This run uses the IHP SG13G2 PDK with a modified .lib file. The gates' delay, capacitance and power values were changed, so the results differ from those of the original IHP SG13G2. The other PDK files (.lef, .gds, wire RC) are unchanged.

==> src/rtl/rs_encode_stream_pkg.sv <==
// Shared types and block geometry for the Reed-Solomon stream encoder controllers.
package rs_encode_stream_pkg;

  // Default block geometry: data-region lines (real data plus pad) and parity lines per block.
  localparam int RS_DATA_LINES   = 4;
  localparam int RS_PARITY_LINES = 2;

  typedef enum logic [2:0] {
    READY,
    SEND_META,
    DATA_LINES,
    DRAIN_PAD,
    PARITY_LINES
  } out_state_e;

  typedef enum logic [1:0] {
    IN_READY,
    IN_RECV_META,
    IN_FILL_LINES,
    IN_WAIT_OUT
  } in_state_e;

endpackage

==> src/rtl/rs_unit_sel_ctr.sv <==
// Round-robin RS unit selector: clears to 0, advances on incr, wraps at NUM_UNITS-1.
module rs_unit_sel_ctr #(
  parameter int NUM_UNITS = 4,
  parameter int SEL_W     = 2
) (
  input  logic             clk,
  input  logic             rst,
  input  logic             clr,
  input  logic             incr,
  output logic [SEL_W-1:0] sel
);

  localparam logic [SEL_W-1:0] LAST_SEL = SEL_W'(NUM_UNITS - 1);

  logic [SEL_W-1:0] sel_q, sel_d;

  always_comb begin
    sel_d = sel_q;
    if (clr) begin
      sel_d = '0;
    end else if (incr) begin
      sel_d = (sel_q == LAST_SEL) ? '0 : sel_q + 1'b1;
    end
  end

  always_ff @(posedge clk or negedge rst) begin
    if (!rst) begin
      sel_q <= '0;
    end else begin
      sel_q <= sel_d;
    end
  end

  assign sel = sel_q;

endmodule

==> src/rtl/rs_encode_stream_out_ctrl.sv <==
// Output-side control FSM of the RS stream encoder; rst is asynchronous, active-low.
// Optional RS_OUT_CTRL_PERF_EN adds saturating block and destination-stall counters.
module rs_encode_stream_out_ctrl
  import rs_encode_stream_pkg::*;
#(
  parameter int NUM_RS_UNITS   = 4,
  parameter int NUM_RS_UNITS_W = (NUM_RS_UNITS > 1) ? $clog2(NUM_RS_UNITS) : 1
) (
  input  logic                      clk,
  input  logic                      rst,
  input  logic                      in_ctrl_out_ctrl_val,
  output logic                      out_ctrl_in_ctrl_rdy,
  output logic                      out_ctrl_out_datap_store_meta,
  output logic                      out_ctrl_out_datap_init_line_count,
  output logic                      out_ctrl_out_datap_incr_line_count,
  output logic                      out_ctrl_out_datap_init_block_count,
  output logic                      out_ctrl_out_datap_incr_block_count,
  input  logic                      out_datap_out_ctrl_last_data_line,
  input  logic                      out_datap_out_ctrl_last_pad_line,
  input  logic                      out_datap_out_ctrl_last_parity_line,
  input  logic                      out_datap_out_ctrl_last_block,
  output logic [NUM_RS_UNITS_W-1:0] out_ctrl_rs_unit_sel,
  input  logic                      line_encode_stream_encode_val,
  output logic                      stream_encode_line_encode_rdy,
  output logic                      stream_encoder_dst_resp_val,
  input  logic                      dst_stream_encoder_resp_rdy,
  output logic                      stream_encoder_dst_resp_data_val,
  input  logic                      dst_stream_encoder_resp_data_rdy
`ifdef RS_OUT_CTRL_PERF_EN
  ,
  output logic [31:0]               perf_blocks_sent,
  output logic [31:0]               perf_dst_stall_cycles
`endif
);

  out_state_e state_q, state_d;
  logic       sel_clr, sel_incr;
  logic       data_xfer;

  assign data_xfer = line_encode_stream_encode_val & dst_stream_encoder_resp_data_rdy;

  always_comb begin
    state_d                             = state_q;
    sel_clr                             = 1'b0;
    sel_incr                            = 1'b0;
    out_ctrl_in_ctrl_rdy                = 1'b0;
    out_ctrl_out_datap_store_meta       = 1'b0;
    out_ctrl_out_datap_init_line_count  = 1'b0;
    out_ctrl_out_datap_incr_line_count  = 1'b0;
    out_ctrl_out_datap_init_block_count = 1'b0;
    out_ctrl_out_datap_incr_block_count = 1'b0;
    stream_encode_line_encode_rdy       = 1'b0;
    stream_encoder_dst_resp_val         = 1'b0;
    stream_encoder_dst_resp_data_val    = 1'b0;
    case (state_q)
      READY: begin
        out_ctrl_in_ctrl_rdy                = 1'b1;
        out_ctrl_out_datap_store_meta       = 1'b1;
        out_ctrl_out_datap_init_line_count  = 1'b1;
        out_ctrl_out_datap_init_block_count = 1'b1;
        sel_clr                             = 1'b1;
        if (in_ctrl_out_ctrl_val) state_d = SEND_META;
      end
      SEND_META: begin
        stream_encoder_dst_resp_val = 1'b1;
        if (dst_stream_encoder_resp_rdy) state_d = DATA_LINES;
      end
      DATA_LINES: begin
        stream_encoder_dst_resp_data_val = line_encode_stream_encode_val;
        stream_encode_line_encode_rdy    = dst_stream_encoder_resp_data_rdy;
        if (data_xfer) begin
          out_ctrl_out_datap_incr_line_count = 1'b1;
          if (out_datap_out_ctrl_last_data_line) begin
            state_d = out_datap_out_ctrl_last_pad_line ? PARITY_LINES : DRAIN_PAD;
          end
        end
      end
      DRAIN_PAD: begin
        // Pads never reach the destination, so they drain regardless of its backpressure.
        stream_encode_line_encode_rdy = 1'b1;
        if (line_encode_stream_encode_val) begin
          out_ctrl_out_datap_incr_line_count = 1'b1;
          if (out_datap_out_ctrl_last_pad_line) state_d = PARITY_LINES;
        end
      end
      PARITY_LINES: begin
        stream_encoder_dst_resp_data_val = line_encode_stream_encode_val;
        stream_encode_line_encode_rdy    = dst_stream_encoder_resp_data_rdy;
        if (data_xfer) begin
          if (out_datap_out_ctrl_last_parity_line) begin
            out_ctrl_out_datap_init_line_count  = 1'b1;
            out_ctrl_out_datap_incr_block_count = 1'b1;
            if (out_datap_out_ctrl_last_block) begin
              state_d = READY;
            end else begin
              sel_incr = 1'b1;
              state_d  = DATA_LINES;
            end
          end else begin
            out_ctrl_out_datap_incr_line_count = 1'b1;
          end
        end
      end
      default: begin
        state_d                             = out_state_e'('x);
        sel_clr                             = 1'bx;
        sel_incr                            = 1'bx;
        out_ctrl_in_ctrl_rdy                = 1'bx;
        out_ctrl_out_datap_store_meta       = 1'bx;
        out_ctrl_out_datap_init_line_count  = 1'bx;
        out_ctrl_out_datap_incr_line_count  = 1'bx;
        out_ctrl_out_datap_init_block_count = 1'bx;
        out_ctrl_out_datap_incr_block_count = 1'bx;
        stream_encode_line_encode_rdy       = 1'bx;
        stream_encoder_dst_resp_val         = 1'bx;
        stream_encoder_dst_resp_data_val    = 1'bx;
      end
    endcase
  end

  always_ff @(posedge clk or negedge rst) begin
    if (!rst) begin
      state_q <= READY;
    end else begin
      state_q <= state_d;
    end
  end

  rs_unit_sel_ctr #(
    .NUM_UNITS (NUM_RS_UNITS),
    .SEL_W     (NUM_RS_UNITS_W)
  ) u_unit_sel (
    .clk  (clk),
    .rst  (rst),
    .clr  (sel_clr),
    .incr (sel_incr),
    .sel  (out_ctrl_rs_unit_sel)
  );

`ifdef RS_OUT_CTRL_PERF_EN
  function automatic logic [31:0] sat_inc(input logic [31:0] v);
    return (v == 32'hFFFF_FFFF) ? v : v + 32'd1;
  endfunction

  logic [31:0] blocks_q, blocks_d;
  logic [31:0] stalls_q, stalls_d;

  always_comb begin
    blocks_d = blocks_q;
    stalls_d = stalls_q;
    if (out_ctrl_out_datap_incr_block_count) blocks_d = sat_inc(blocks_q);
    if (stream_encoder_dst_resp_data_val && !dst_stream_encoder_resp_data_rdy) begin
      stalls_d = sat_inc(stalls_q);
    end
  end

  always_ff @(posedge clk or negedge rst) begin
    if (!rst) begin
      blocks_q <= '0;
      stalls_q <= '0;
    end else begin
      blocks_q <= blocks_d;
      stalls_q <= stalls_d;
    end
  end

  assign perf_blocks_sent      = blocks_q;
  assign perf_dst_stall_cycles = stalls_q;
`endif

endmodule

==> config.mk <==
export PLATFORM = ihp-sg13g2
export DESIGN_NAME = rs_encode_stream_out_ctrl
export DESIGN_NICKNAME = d
export VERILOG_FILES = /design/src/rtl/rs_encode_stream_pkg.sv /design/src/rtl/rs_unit_sel_ctr.sv /design/src/rtl/rs_encode_stream_out_ctrl.sv
export SDC_FILE = /design/constraint.sdc
export NUM_CORES = 1
export LEC_CHECK = 0
export ABC_CLOCK_PERIOD_IN_PS = 1000
export BUFFER_PORTS_ARGS = -buffer_cell sg13g2_buf_2
export CAP_MARGIN = 25
export CORE_AREA = 30 30 93 96
export DETAILED_ROUTE_END_ITERATION = 12
export DIE_AREA = 0 0 123 126
export HOLD_SLACK_MARGIN = 0.06
export LIB_FILES = /design/modified/sg13g2_stdcell_typ_1p20V_25C.lib
export PLACE_DENSITY_LB_ADDON = 0.2
export SLEW_MARGIN = 20
export SYNTH_ARGS = -nofsm -noshare
export SYNTH_HDL_FRONTEND = slang
export SYNTH_SLANG_ARGS = --single-unit
==> constraint.sdc <==
create_clock -name clk -period 1 [get_ports clk]
set_input_delay 0.05 -clock clk [delete_from_list [all_inputs] [get_ports clk]]
set_output_delay 0.05 -clock clk [all_outputs]
set_load 0.01 [all_outputs]
==> ihp-sg13g2_excerpts/config.mk <==
# Some lines of ihp-sg13g2/config.mk
# A value set with ?= is a default, which the design's own settings replace.
export DONT_USE_CELLS += \
sg13g2_lgcp_1 \
sg13g2_sighold \
sg13g2_slgcp_1 \
sg13g2_dfrbp_2
export CORE_MARGIN ?= 17.5
export PLACE_DENSITY ?= 0.65
export MIN_ROUTING_LAYER    ?= Metal2
export MAX_ROUTING_LAYER    ?= Metal5
==> ihp-sg13g2_excerpts/tech.lef <==
# Some lines of ihp-sg13g2/lef/sg13g2_tech.lef
LAYER Metal1
  TYPE ROUTING ;
  DIRECTION HORIZONTAL ;
  PITCH 0.42 ;
  WIDTH 0.16 ;
END Metal1
LAYER Metal2
  TYPE ROUTING ;
  DIRECTION VERTICAL ;
  PITCH 0.48 ;
  WIDTH 0.20 ;
END Metal2
LAYER Metal3
  TYPE ROUTING ;
  DIRECTION HORIZONTAL ;
  PITCH 0.42 ;
  WIDTH 0.20 ;
END Metal3
LAYER Metal4
  TYPE ROUTING ;
  DIRECTION VERTICAL ;
  PITCH 0.48 ;
  WIDTH 0.20 ;
END Metal4
LAYER Metal5
  TYPE ROUTING ;
  DIRECTION HORIZONTAL ;
  PITCH 0.42 ;
  WIDTH 0.20 ;
END Metal5
# Some lines of ihp-sg13g2/lef/sg13g2_stdcell.lef
SITE CoreSite
  CLASS CORE ;
  SIZE 0.48 BY 3.78 ;
END CoreSite
==> ihp-sg13g2_excerpts/setRC.tcl <==
# Some lines of ihp-sg13g2/setRC.tcl
# Resistance in kohm and capacitance in pF, per um of wire. Final timing uses extracted values instead.
set_layer_rc -layer Metal2 -resistance 2.53519E-03 -capacitance 1.69121E-04
set_layer_rc -layer Metal3 -resistance 1.54329E-03 -capacitance 1.82832E-04
set_layer_rc -layer Metal4 -resistance 6.31424E-04 -capacitance 1.66454E-04
set_layer_rc -layer Metal5 -resistance 6.84051E-04 -capacitance 8.57431E-05
set_wire_rc -signal -resistance 2.07259E-03 -capacitance 1.73072E-04
set_wire_rc -clock -resistance 2.48603E-03 -capacitance 1.44812E-04
==> ihp-sg13g2_excerpts/modified/cells.lib <==
/* modified .lib (not the original values) */
/* An excerpt, not the whole library; the values are the modified ones that the flow read. Cells:
   for some kinds of gate, the type with the most total area after synthesis. It also covers part of
   the worst setup path after layout. Delay tables are given for some arcs of that path, cut to the
   rows and columns near its slews and loads. Further tables are examples, with their first few
   index points only. Everything else is left out. */
/* /design/modified/sg13g2_stdcell_typ_1p20V_25C.lib (modified) */
library (sg13g2_stdcell_typ_1p20V_25C) {
  delay_model : table_lookup;
  capacitive_load_unit (1,pf);
  leakage_power_unit : "1pW";
  time_unit : "1ns";
  voltage_unit : "1V";
  input_threshold_pct_fall : 50;
  input_threshold_pct_rise : 50;
  nom_voltage : 1.2;
  output_threshold_pct_fall : 50;
  output_threshold_pct_rise : 50;
  slew_lower_threshold_pct_fall : 20;
  slew_lower_threshold_pct_rise : 20;
  slew_upper_threshold_pct_fall : 80;
  slew_upper_threshold_pct_rise : 80;
  power_lut_template (POWER_7x7ds1) {
    variable_1 : input_transition_time;
    variable_2 : total_output_net_capacitance;
  }
  lu_table_template (TIMING_DELAY_7x7ds1) {
    variable_1 : input_net_transition;
    variable_2 : total_output_net_capacitance;
  }
  power_lut_template (passive_POWER_7x1ds1) {
    variable_1 : input_transition_time;
  }
  cell (sg13g2_a21oi_1) {
    area : 9.072;
    cell_leakage_power : 73.2653;
    pin (Y) {
      direction : "output";
      function : "!((A1*A2)+B1)";
      timing () {
        related_pin : "A1";
        timing_sense : negative_unate;
        timing_type : combinational;
        cell_rise (TIMING_DELAY_7x7ds1) {
          index_1 ("0.0186, 0.0966");
          index_2 ("0.001, 0.0234");
          values ( \
            "0.0272079, 0.103648", \
            "0.0421357, 0.122474" \
          );
        }
      }
      internal_power () {
        related_pin : "B1";
        rise_power (POWER_7x7ds1) {
          index_1 ("0.0186, 0.0966, 0.174");
          index_2 ("0.001, 0.0234");
          values ( \
            "0.00275597, 0.00330585", \
            "0.00268293, 0.00300001", \
            "0.00287217, 0.00290594" \
          );
        }
      }
    }
    pin (A1) {
      direction : "input";
      capacitance : 0.00349615;
    }
    pin (A2) {
      direction : "input";
      capacitance : 0.00353741;
    }
    pin (B1) {
      direction : "input";
      capacitance : 0.00333882;
    }
  }
  cell (sg13g2_and2_1) {
    area : 9.072;
    cell_leakage_power : 100.455;
    pin (X) {
      direction : "output";
      function : "(A*B)";
      timing () {
        related_pin : "A";
        timing_sense : positive_unate;
        timing_type : combinational;
        cell_rise (TIMING_DELAY_7x7ds1) {
          index_1 ("0.0186, 0.0966, 0.174");
          index_2 ("0.001, 0.0234, 0.039");
          values ( \
            "0.0497231, 0.101311, 0.134089", \
            "0.0738654, 0.126184, 0.158904", \
            "0.0897082, 0.142646, 0.175536" \
          );
        }
      }
    }
    pin (A) {
      direction : "input";
      capacitance : 0.00292394;
    }
    pin (B) {
      direction : "input";
      capacitance : 0.00291654;
    }
  }
  cell (sg13g2_buf_1) {
    area : 7.2576;
    pin (X) {
      direction : "output";
      function : "A";
      timing () {
        related_pin : "A";
        timing_sense : positive_unate;
        timing_type : combinational;
        cell_fall (TIMING_DELAY_7x7ds1) {
          index_1 ("0.0186, 0.0966");
          index_2 ("0.0234, 0.039");
          values ( \
            "0.0658135, 0.0870921", \
            "0.086703, 0.108022" \
          );
        }
      }
    }
    pin (A) {
      direction : "input";
      capacitance : 0.00217285;
    }
  }
  cell (sg13g2_buf_2) {
    area : 9.072;
    pin (X) {
      direction : "output";
      function : "A";
      timing () {
        related_pin : "A";
        timing_sense : positive_unate;
        timing_type : combinational;
        cell_rise (TIMING_DELAY_7x7ds1) {
          index_1 ("0.0186, 0.0966");
          index_2 ("0.001, 0.0468");
          values ( \
            "0.0342017, 0.0769832", \
            "0.0570401, 0.100481" \
          );
        }
      }
    }
    pin (A) {
      direction : "input";
      capacitance : 0.00251449;
    }
  }
  cell (sg13g2_buf_4) {
    area : 14.5152;
    cell_leakage_power : 283.377;
    pin (X) {
      direction : "output";
      function : "A";
    }
    pin (A) {
      direction : "input";
      capacitance : 0.00355406;
    }
  }
  cell (sg13g2_dfrbpq_1) {
    area : 48.9888;
    cell_leakage_power : 316.52;
    pin (Q) {
      direction : "output";
      function : "IQ";
      timing () {
        related_pin : "CLK";
        timing_sense : non_unate;
        timing_type : rising_edge;
        cell_fall (TIMING_DELAY_7x7ds1) {
          index_1 ("0.0186, 0.0966, 0.174");
          index_2 ("0.001, 0.0234");
          values ( \
            "0.111085, 0.150565", \
            "0.138164, 0.177734", \
            "0.156367, 0.195917" \
          );
        }
      }
    }
    pin (CLK) {
      direction : "input";
      capacitance : 0.0034898;
      internal_power () {
        rise_power (passive_POWER_7x1ds1) {
          index_1 ("0.0186, 0.0966, 0.174");
          values ( \
            "0.0133666, 0.0128992, 0.0129311" \
          );
        }
      }
    }
    pin (D) {
      direction : "input";
      capacitance : 0.00178872;
    }
    pin (RESET_B) {
      direction : "input";
      capacitance : 0.00640919;
    }
    ff (IQ,IQN) {
      clear : "RESET_B'";
      clocked_on : "CLK";
      next_state : "D";
    }
  }
  cell (sg13g2_inv_1) {
    area : 5.4432;
    cell_leakage_power : 39.062;
    pin (Y) {
      direction : "output";
      function : "!(A)";
      timing () {
        related_pin : "A";
        timing_sense : negative_unate;
        timing_type : combinational;
        cell_rise (TIMING_DELAY_7x7ds1) {
          index_1 ("0.0186, 0.0966");
          index_2 ("0.001, 0.0234, 0.039");
          values ( \
            "0.0127501, 0.0526361, 0.0794449", \
            "0.0246967, 0.078975, 0.106852" \
          );
        }
      }
    }
    pin (A) {
      direction : "input";
      capacitance : 0.00301082;
    }
  }
  cell (sg13g2_nand2b_1) {
    area : 9.072;
    cell_leakage_power : 126.046;
    pin (Y) {
      direction : "output";
      function : "!(!A_N*B)";
      timing () {
        related_pin : "A_N";
        timing_sense : positive_unate;
        timing_type : combinational;
        cell_rise (TIMING_DELAY_7x7ds1) {
          index_1 ("0.174, 0.3294");
          index_2 ("0.001, 0.0234");
          values ( \
            "0.0692087, 0.11253", \
            "0.0884735, 0.133251" \
          );
        }
      }
      internal_power () {
        related_pin : "B";
        rise_power (POWER_7x7ds1) {
          index_1 ("0.0186, 0.0966, 0.174");
          index_2 ("0.001, 0.0234, 0.039");
          values ( \
            "0.00240375, 0.0025839, 0.00255308", \
            "0.00223354, 0.00242871, 0.00245714", \
            "0.00238695, 0.00235772, 0.00240078" \
          );
        }
      }
    }
    pin (A_N) {
      direction : "input";
      capacitance : 0.00282515;
    }
    pin (B) {
      direction : "input";
      capacitance : 0.00381197;
    }
  }
  cell (sg13g2_nor2_1) {
    area : 7.2576;
    cell_leakage_power : 76.2896;
    pin (Y) {
      direction : "output";
      function : "!(A+B)";
    }
    pin (A) {
      direction : "input";
      capacitance : 0.00294946;
    }
    pin (B) {
      direction : "input";
      capacitance : 0.00283149;
    }
  }
  cell (sg13g2_nor3_1) {
    area : 9.072;
    pin (Y) {
      direction : "output";
      function : "!(A+B+C)";
      timing () {
        related_pin : "B";
        timing_sense : negative_unate;
        timing_type : combinational;
        cell_rise (TIMING_DELAY_7x7ds1) {
          index_1 ("0.0186, 0.0966");
          index_2 ("0.001, 0.0234, 0.039");
          values ( \
            "0.0720421, 0.272867, 0.410998", \
            "0.0974477, 0.301883, 0.440386" \
          );
        }
      }
    }
    pin (A) {
      direction : "input";
      capacitance : 0.00292065;
    }
    pin (B) {
      direction : "input";
      capacitance : 0.00293159;
    }
    pin (C) {
      direction : "input";
      capacitance : 0.0028118;
    }
  }
  cell (sg13g2_o21ai_1) {
    area : 9.072;
    cell_leakage_power : 64.5864;
    pin (Y) {
      direction : "output";
      function : "!((A1+A2)*B1)";
      timing () {
        related_pin : "A1";
        timing_sense : negative_unate;
        timing_type : combinational;
        cell_rise (TIMING_DELAY_7x7ds1) {
          index_1 ("0.0186, 0.0966");
          index_2 ("0.001, 0.0234");
          values ( \
            "0.0447838, 0.14983", \
            "0.0638834, 0.171541" \
          );
        }
      }
    }
    pin (A1) {
      direction : "input";
      capacitance : 0.00404586;
    }
    pin (A2) {
      direction : "input";
      capacitance : 0.00400872;
    }
    pin (B1) {
      direction : "input";
      capacitance : 0.00385156;
    }
  }
  cell (sg13g2_xnor2_1) {
    area : 14.5152;
    cell_leakage_power : 208.401;
    pin (Y) {
      direction : "output";
      function : "!(A^B)";
      timing () {
        related_pin : "A";
        timing_sense : non_unate;
        timing_type : combinational;
        cell_rise (TIMING_DELAY_7x7ds1) {
          index_1 ("0.0186, 0.0966");
          index_2 ("0.001, 0.0234");
          values ( \
            "0.0304618, 0.104392", \
            "0.0458852, 0.122406" \
          );
        }
      }
    }
    pin (A) {
      direction : "input";
      capacitance : 0.00787051;
    }
    pin (B) {
      direction : "input";
      capacitance : 0.00712363;
    }
  }
}
Results with the modified .lib:
* The excerpt's cells in the synthesized netlist
Cells by type:
- dfrbpq_1 | number 5, area 244.9 um^2
- nand2b_1 | number 8, area 72.6 um^2
- a21oi_1 | number 5, area 45.4 um^2
- nor2_1 | number 6, area 43.5 um^2
- o21ai_1 | number 4, area 36.3 um^2
- buf_4 | number 2, area 29.0 um^2
- xnor2_1 | number 2, area 29.0 um^2
- inv_1 | number 3, area 16.3 um^2
- buf_1 | number 2, area 14.5 um^2
- and2_1 | number 1, area 9.1 um^2
- nor3_1 | number 1, area 9.1 um^2
- other types (10) | number 19, area 203.2 um^2
- total | number 58, area 753.0 um^2

* Worst setup path after layout, arc by arc
Extracted parasitics: loads include the wires, and delays are computed at the effective capacitance, not at the whole load.
Launch: path kind register to output, clock arrival at the launching flip-flop 0.0858 ns
Arc by arc:
- dfrbpq_1 | arc CLK->Q, edge in and out rise->fall, wire delay to the input 0.0000 ns, slew at the input 0.0283 ns, load capacitance 0.0195 pF, arc delay 0.1470 ns
- buf_1 | arc A->X, edge in and out fall->fall, wire delay to the input 0.0002 ns, slew at the input 0.0486 ns, load capacitance 0.0333 pF, arc delay 0.0870 ns
- nor3_1 | arc B->Y, edge in and out fall->rise, wire delay to the input 0.0003 ns, slew at the input 0.0664 ns, load capacitance 0.0218 pF, arc delay 0.2758 ns
- nand2b_1 | arc A_N->Y, edge in and out rise->rise, wire delay to the input 0.0001 ns, slew at the input 0.3020 ns, load capacitance 0.0031 pF, arc delay 0.0892 ns
- buf_2 | arc A->X, edge in and out rise->rise, wire delay to the input 0.0000 ns, slew at the input 0.0369 ns, load capacitance 0.0160 pF, arc delay 0.0535 ns
At the end point: data arrival time 0.7391 ns, required time 0.9500 ns, path slack 0.2109 ns

Results with the modified .lib:
==> reports/metrics.yaml <==
grt:
  grt.metal4_usage_pct: 0
  metal2_usage_pct: 4.12
  grt-busiest-layer: "Metal2"
  track_usage_pct: 1.79
  antenna_found_initial: 0
  grt_pass1_wl_um: 2970
  grt_max_degree: 9
  use_metal3_pct: 3.15
  grt_overflow: 0
  grt_pass1_vias: 436
setup_path:
  path_class: "flip-flop to output port"
  cp-start-kind: "flip-flop"
  reg2regPathDepth: 3
  cp_data_arrival_time_ps: 740
  worstReg2RegEnd: "u_unit_sel.sel[1]"
  r2r_start: "state_q[2]"
  cp_max_fo: 7
  end_kind: "output port"
  worstPathRequired_ps: 950
  r2r_setup_slack_ps: 300
  crit_start: "state_q[2]"
sta:
  relSlewSlack_pct: 88.0
  fmax_mhz: 1270
  timing.final.ws_setup_ps: 211
  setup_tns_ps: 0
  drv_fanout: 0
  min_period_ps: 789
  hold_viol_final: 0
  tightest_slew_ps: 302
  setup_violations: 0
  worst_clock_skew_ps: 2.93
  rsz0062_at_grt: "no"
  period_share_pct: 78.9
  drv_slew: 0
final_layout:
  final_cell_area_um2: 947
  fin_util_pct: 23.6
  num_antenna_cells: 0
  drive_above_1_share_pct: 36.3
  nNetsFinal: 91
  syn2layout_area_growth_pct: 25.8
status:
  status: "complete, no violations"
clock_network:
  cts.reportedPaths.clkPinSlew_ps: 30
  cts_tree: "built"
  post-cts-setup-buffers: 0
  cts_hold_buffers: 0
  cts_buffers: 3
  clock_sinks: 5
  htree_num_levels: 1
  clk_latency_ps: 90
  ctsResizeCount: 0
  cts_root_buffer: "buf_2"
  clk_path_buf_depth: 2
routing:
  antenna_left: 0
  vias: 424
  routedWlPerCell_um: 25.0
  drc: 0
  firstDrtPassIters: 2
  routed_wl_um: 2000
  drt-vias-per-instance: 5.30
  drt-initial-drc-count: 24
synthesis:
  synth.most_common_cell: "nand2b_1"
  synth-seq-cells: 5
  syn_area_per_cell_um2: 13.0
  yosys.area.top_type_share_pct: 32.5
  synth_warnings: 1
  syn_nets: 68
  synthTopCellsByCount: "nand2b_1, nor2_1, a21oi_1, dfrbpq_1, nand2_1"
  ys.flop_type: "dfrbpq_1"
  synthCells: 58
  synth.distinct_cells: 21
  synth_area_leaders: "dfrbpq_1, nand2b_1, a21oi_1, nor2_1, nand2_1"
  synth_top_area_cell: "dfrbpq_1"
  synthesis.area_um2: 753
  ys_seq_area_share_pct: 32.5
worst_hold_path:
  min_path_type: "input pin to flip-flop"
  whs_endpoint: "state_q[2]"
  min_from: "out_datap_out_ctrl_last_pad_line"
  holdPathStages: 3
floorplan:
  start_util_pct: 18.8
  nWellTaps: 0
  rows: 17
  dieHeight_um: 126
  die_w_um: 123
  die-area_um2: 15500
  core-area_um2: 4010
  ios: 21
pwr:
  powerDensity_nw_per_um2: 1380
  vdd_drop_max_uv: 2800
  p_leak_uw: 0.166
placed_design:
  place_ws_ps: 303
  placed_area_um2: 905
  place.gp.congestion: 0.524
  port_buffers: 20
  dp_hpwl_um: 1710
run:
  cap_viol_max_count: 0
-- area by class of cell --
class,count,area [µm²]
fill,294,3060
multi-input combinational,45,441
sequential,5,245
timing repair buffer,22,196
clock buffer,4,41.7
inverter,4,23.6
-- registers in the layout, summed over array words and instances, names as in the netlist --
signal / flops
state_q: 3
u_unit_sel.sel: 2
-- power breakdown --
| group | switching [µW] | internal, µW |
|---|---|---|
| clock | 59.5 | 96.0 |
| combinational | 334 | 308 |
| sequential | 59.6 | 452 |
| total | 453 | 856 |
-- per-layer routing --
layer	share of wire [%]	routed length (µm)
Metal3	45	908
Metal4	0.15	3
Metal5	0	0
Metal2	54	1090
-- cell families (layout without fill, tap and decap cells) --
family                    after synthesis  in the layout  share of synthesized area, %
and+or+nand+nor                        33             33                          42.2
AOI/OAI and AO/OA                      10             10                          12.5
buffers and inverters                   8             30                          8.92
DFF                                     5              5                          32.5
xor gates and xnor gates                2              2                          3.86
-- through the flow --
step | power [µW] | cells | hold slack (ps)
finish | 1310 | 80 | 98.6
global route | 1400 | 80 | 102
CTS | 1330 | 80 | 96.1
detailed placement | 1170 | 76 | 191
global placement | 1180 | 76 | 188
floorplan | 980 | 58 | 120
-- worst max-delay path by stage --
stage | end | slack, ps
final | out_ctrl_out_datap_init_line_count | 210
after global routing | out_ctrl_out_datap_init_line_count | 130
after CTS | out_ctrl_out_datap_init_line_count | 200
after global placement | out_ctrl_out_datap_init_line_count | 320
after detailed placement | out_ctrl_out_datap_init_line_count | 300
after floorplan | u_unit_sel.sel[0] | 370
-- placed cells by master (no fill, tap or decap), drive strengths merged --
cell,count
nor4,1
nor2b,3
nand2,5
nand2b,8
inv,4
nand4,2
nor2,6
o21ai,4
nand3b,1
buf,26
a21o,1
a21oi,5
xnor2,2
and2,1
nor3,3
dfrbpq,5
nand3,3
-- critical path: stages (launching register included) --
cell,delay (ps)
dfrbpq_1,150
buf_1,90
nor3_1,280
nand2b_1,90
buf_2,50
Note: power is estimated with default switching activity, not from simulation.
